`src/rtl/usb_tx_pkt_ctrl.sv`:
```
// USB transmit packet sequencer: PID, FIFO payload, inverted CRC16.
// Drives a byte-serial encoder through a valid/ready handshake.
module usb_tx_pkt_ctrl #(
    parameter int MAXPKT = 64,
    parameter int LENW   = 7
) (
    input  logic            clk,
    input  logic            n_rst,
    input  logic            start_tx,
    input  logic [3:0]      pid,
    input  logic [LENW-1:0] pkt_len,
    input  logic [7:0]      fifo_r_data,
    input  logic            fifo_empty,
    output logic            fifo_r_enable,
    output logic [7:0]      tx_byte,
    output logic            tx_valid,
    input  logic            tx_ready,
    output logic            tx_last,
    output logic            tx_abort,
    output logic            busy,
    output logic            done,
    output logic            err
);

    typedef enum logic [2:0] {
        S_IDLE, S_PID, S_DATA, S_CRC_LO, S_CRC_HI, S_DONE
    } state_t;

    state_t          state, state_nx;
    logic [3:0]      pid_q;
    logic [LENW-1:0] len_q, cnt_q;
    logic [15:0]     crc_q;
    logic            err_q;
    logic            illegal;
    logic            req_ok;

    function automatic logic [15:0] crc16_byte(input logic [15:0] c,
                                               input logic [7:0]  b);
        logic [15:0] r;
        r = c ^ {8'h00, b};
        for (int i = 0; i < 8; i++)
            r = r[0] ? ((r >> 1) ^ 16'hA001) : (r >> 1);
        return r;
    endfunction

    assign illegal = (pid[1:0] == 2'b01) ||
                     (pid[1:0] == 2'b11 && pkt_len > LENW'(MAXPKT));
    assign req_ok  = (state == S_IDLE) && start_tx && !illegal;

    always_comb begin
        state_nx      = state;
        tx_byte       = 8'h00;
        tx_valid      = 1'b0;
        tx_last       = 1'b0;
        fifo_r_enable = 1'b0;
        tx_abort      = 1'b0;
        unique case (state)
            S_IDLE: begin
                if (req_ok) state_nx = S_PID;
            end
            S_PID: begin
                tx_byte  = {~pid_q, pid_q};
                tx_valid = 1'b1;
                // only handshake/special PIDs (bit0=0) end after one byte
                tx_last  = ~pid_q[0];
                if (tx_ready) begin
                    if (!pid_q[0])          state_nx = S_DONE;
                    else if (len_q != '0)   state_nx = S_DATA;
                    else                    state_nx = S_CRC_LO;
                end
            end
            S_DATA: begin
                tx_byte  = fifo_r_data;
                tx_valid = ~fifo_empty;
                if (fifo_empty) begin
                    tx_abort = 1'b1;
                    state_nx = S_IDLE;
                end else if (tx_ready) begin
                    fifo_r_enable = 1'b1;
                    if (cnt_q + LENW'(1) == len_q) state_nx = S_CRC_LO;
                end
            end
            S_CRC_LO: begin
                tx_byte  = ~crc_q[7:0];
                tx_valid = 1'b1;
                if (tx_ready) state_nx = S_CRC_HI;
            end
            S_CRC_HI: begin
                tx_byte  = ~crc_q[15:8];
                tx_valid = 1'b1;
                tx_last  = 1'b1;
                if (tx_ready) state_nx = S_DONE;
            end
            S_DONE: begin
                state_nx = S_IDLE;
            end
            default: state_nx = S_IDLE;
        endcase
    end

    assign busy = (state != S_IDLE);
    assign done = (state == S_DONE);
    assign err  = err_q | ((state == S_DATA) & fifo_empty);

    always_ff @(posedge clk or negedge n_rst) begin
        if (!n_rst) begin
            state <= S_IDLE;
            pid_q <= 4'h0;
            len_q <= '0;
            cnt_q <= '0;
            crc_q <= 16'hFFFF;
            err_q <= 1'b0;
        end else begin
            state <= state_nx;
            err_q <= (state == S_IDLE) && start_tx && illegal;
            if (req_ok) begin
                pid_q <= pid;
                len_q <= pkt_len;
                cnt_q <= '0;
                crc_q <= 16'hFFFF;
            end else if (fifo_r_enable) begin
                cnt_q <= cnt_q + LENW'(1);
                crc_q <= crc16_byte(crc_q, fifo_r_data);
            end
        end
    end

endmodule

```
`config.mk`:
```
export PLATFORM = asap7
export DESIGN_NAME = usb_tx_pkt_ctrl
export DESIGN_NICKNAME = d
export VERILOG_FILES = /design/src/rtl/usb_tx_pkt_ctrl.sv
export SDC_FILE = /design/constraint.sdc
export NUM_CORES = 1
export LEC_CHECK = 0
export ABC_CLOCK_PERIOD_IN_PS = 250
export BUFFER_PORTS_ARGS = -buffer_cell BUFx2_ASAP7_75t_R
export CORE_AREA = 2 2 11.6 11.8
export CORNER = BC
export CTS_CLUSTER_SIZE = 25
export DETAILED_ROUTE_END_ITERATION = 12
export DIE_AREA = 0 0 13.6 13.8
export GPL_ROUTABILITY_DRIVEN = 0
export GPL_TIMING_DRIVEN = 0
export PLACE_DENSITY_LB_ADDON = 0.1
export SLEW_MARGIN = 0
export SYNTH_ARGS = -nofsm -noshare
export SYNTH_HDL_FRONTEND = slang
export SYNTH_SLANG_ARGS = --single-unit
```
`constraint.sdc`:
```
# times in ps, capacitances in fF
create_clock -name clk -period 250 [get_ports clk]
set_input_delay 25 -clock clk [delete_from_list [all_inputs] [get_ports clk]]
set_output_delay 25 -clock clk [all_outputs]
set_load 1 [all_outputs]
```
==> out/metrics.cfg <==
[finish]
area_growth_pct=22.6
final_area_um2=44.0
fillCellCount=513
final_util_pct=49.0
multi_input_area_um2=19.7
seq_area_um2=14.4
antenna_cells=0
final_cells=402
layout.nets=355
drive_above_1_share_pct=37.3

[power]
p_leak_uw=0.0244
p_total_uw=1490
power_density_nw_per_um2=34000
ir_worst_vdd_mv=6.67

[drt]
dr_wl_m4_um=59
routed_wl_um=833
wl_per_cell_um=2.07
final_antenna_net_count=0
viasPerCell=6.48
vias=2605
wl_m3_um=428
first_pass_iters=4
wl_m2_um=314
drtIter0Drc=59
drc=0

[global_routing]
grt_remaining_overflow=0
grt_max_degree=39
grt_pass1_wl_um=1320
grt_pass1_vias=2537
track_usage_pct=5.45

[timing]
finalWorstSetupSlack_ps=6.56
setup_viol=0
period_minus_slack_ps=243
fin_crit_sh_pct=97.4
max_freq_mhz=4110
rsz0062_at_grt=no
tightest_slew_ps=166
finalHoldViolations=0
relSlewSlack_pct=48.3
maxSlewViolCount=0
skew_ps=4.25

[setup_path]
crit_arrival_ps=281
cp_slowest_stage_delay_ps=61
crit_fanout=6
end_kind=flop
startpoint_type=flop
cp_slowest_cell=DFFASRHQNx1
path_class=flop to flop
crit_chain=OR5x2 -> OR2x2 -> XNOR2x1 -> OA31x2 -> AO221x2 -> OR3x1 -> AND2x4
reg2reg_slack_ps=7
required_ps=287

[place]
numPortBuffers=38
place_ws_ps=-22.0
place_inst=386
dp.final_hpwl_um=623
placed_cell_area_um2=42.3

[job]
maxCapViolCount=0

[logic_synthesis]
synth.top_cell.area_share_pct=40.1
yosysUniqueCellTypes=29
synth_area_leaders=DFFASRHQNx1 (40%), XNOR2x2 (10%), AND3x1 (6.6%)
syn_avg_cell_area_um2=0.149
synth-seq-cells=38
syn_area_um2=35.9
ys_warn_count=1
syn_inst=241
yosysTopAreaCell=DFFASRHQNx1
yosysSeqAreaShare_pct=40.1

[clocking]
ctsRootBufferMaster=BUFx2
clk_pin_slew_ps=26
cts_tree=built
h-tree-depth=2
numCtsBuffers=5
clockBufferDepth=2
cts.sinks=38
clock_latency_ps=40

[worst_hold_path]
min_path_type=primary input to flop

[die]
core_um2=89.8
io_pins=39
start_util_pct=40.0
dieArea_um2=188
rows=35
die_w_um=13.6
die_h_um=13.8

[run_status]
status=completed

[power breakdown]
group          switching, µW  internal, µW
logic                    375           507
registers                102           352
clock network           77.2          80.9
total                    554           940
[final cells by class]
class | instances | area share [%]
clock buffers | 8 | 2.02
well taps | 70 | 4.64
tie cells | 38 | 3.78
inverters | 17 | 1.76
flip-flops and latches | 38 | 32.7
multi-input cells | 173 | 44.9
repair buffers | 47 | 7.89
plain buffers | 11 | 2.32
[layer usage]
metal | vias to the layer above | track usage (%) | part of all wire, %
M1 | 991 | - | -
M2 | 1485 | 11.5 | 38
M3 | 106 | 11.7 | 51
M4 | 23 | 1.66 | 7.1
M5 | 0 | 1.49 | 3.6
M6 | 0 | 0 | 0
M7 | - | 0 | 0
[worst max-delay path, delay by kind of cell, from the launching register on]
family	cells	cell delay (ps)
AND/OR/NAND/NOR	4	112
XOR/XNOR	1	17
flip-flops	1	61
AO/OA/AOI/OAI	2	50
[cells by family (layout without fill, tap and decap cells)]
| family | count (synthesis) | count (layout) | share of synthesized area (%) |
|---|---|---|---|
| buffers and inverters | 29 | 83 | 4.75 |
| and+or+nand+nor | 64 | 64 | 16.0 |
| xor gates and xnor gates | 33 | 33 | 14.8 |
| AOI/OAI and AO/OA | 76 | 76 | 24.1 |
| other | 1 | 38 | 0.122 |
| DFF | 38 | 38 | 40.1 |
[sequential cells by signal, summed over array words and instances (netlist names)]
name,count
pid_q,4
err_q,1
state,3
cnt_q,7
crc_q,16
len_q,7
[layout by cell type, fill, tap and decap left out]
cell type,n
OR5x2,1
AND2x2,8
XNOR2x1,2
INVx1,15
OA31x2,1
AND3x1,27
OA211x2,1
BUFx8,3
INVx2,2
AND2x4,1
AO31x2,1
AO221x1,9
AO32x1,9
DFFASRHQNx1,38
OR3x1,5
XOR2x2,8
TIEHIx1,38
BUFx2,57
BUFx10,1
AO21x1,21
AO221x2,1
OR2x2,3
XNOR2x2,23
BUFx6f,1
OA21x2,8
BUFx3,4
OR4x1,3
AND4x1,1
AOI21x1,19
OAI21x1,6
NOR2x1,10
NAND2x1,5
[path summary, 6_finish.rpt]
check / from / endpoint / cells after the start
max: cnt_q[2] / state[2] / 7
min: start_tx / err_q / 3
max reg2reg: cnt_q[2] / state[2] / 7
min reg2reg: crc_q[12] / crc_q[4] / 1
max in group asynchronous: n_rst / crc_q[5] / 1
min in group asynchronous: n_rst / pid_q[2] / 1
[stage by stage]
stage               setup TNS (ps)  hold slack, ps
global placement             -22.1            40.7
global route                     0            1.97
detailed placement           -22.0            41.2
floorplan                        0          -0.792
finish                           0            4.94
CTS                              0            3.60
[Yosys cell counts]
| cell | number |
|---|---|
| AO31x2 | 1 |
| AO221x1 | 9 |
| OA211x2 | 1 |
| TIEHIx1 | 1 |
| BUFx6f | 1 |
| AOI21x1 | 19 |
| BUFx3 | 1 |
| NOR2x1 | 10 |
| DFFASRHQNx1 | 38 |
| OAI21x1 | 6 |
| AND4x1 | 1 |
| AND2x2 | 8 |
| OA31x2 | 1 |
| AND2x4 | 1 |
| AO21x1 | 21 |
| OR5x2 | 1 |
| XOR2x2 | 8 |
| XNOR2x2 | 23 |
| INVx1 | 17 |
| OR4x1 | 3 |
| OA21x2 | 8 |
| NAND2x1 | 5 |
| XNOR2x1 | 2 |
| OR3x1 | 5 |
| AO221x2 | 1 |
| OR2x2 | 3 |
| BUFx2 | 10 |
| AO32x1 | 9 |
| AND3x1 | 27 |
[repair_timing]
| item | 4_1_cts | 5_1_grt |
|---|---|---|
| setup buffers | 2 | 1 |
| gates resized for setup | 6 | 2 |
| endpoints found under the setup margin | 15 | 3 |
| hold endpoints to repair | 6 | 0 |
| hold buffers | 6 | 0 |
| pin swaps | 0 | 1 |
Power figures use the tool's default switching activity.
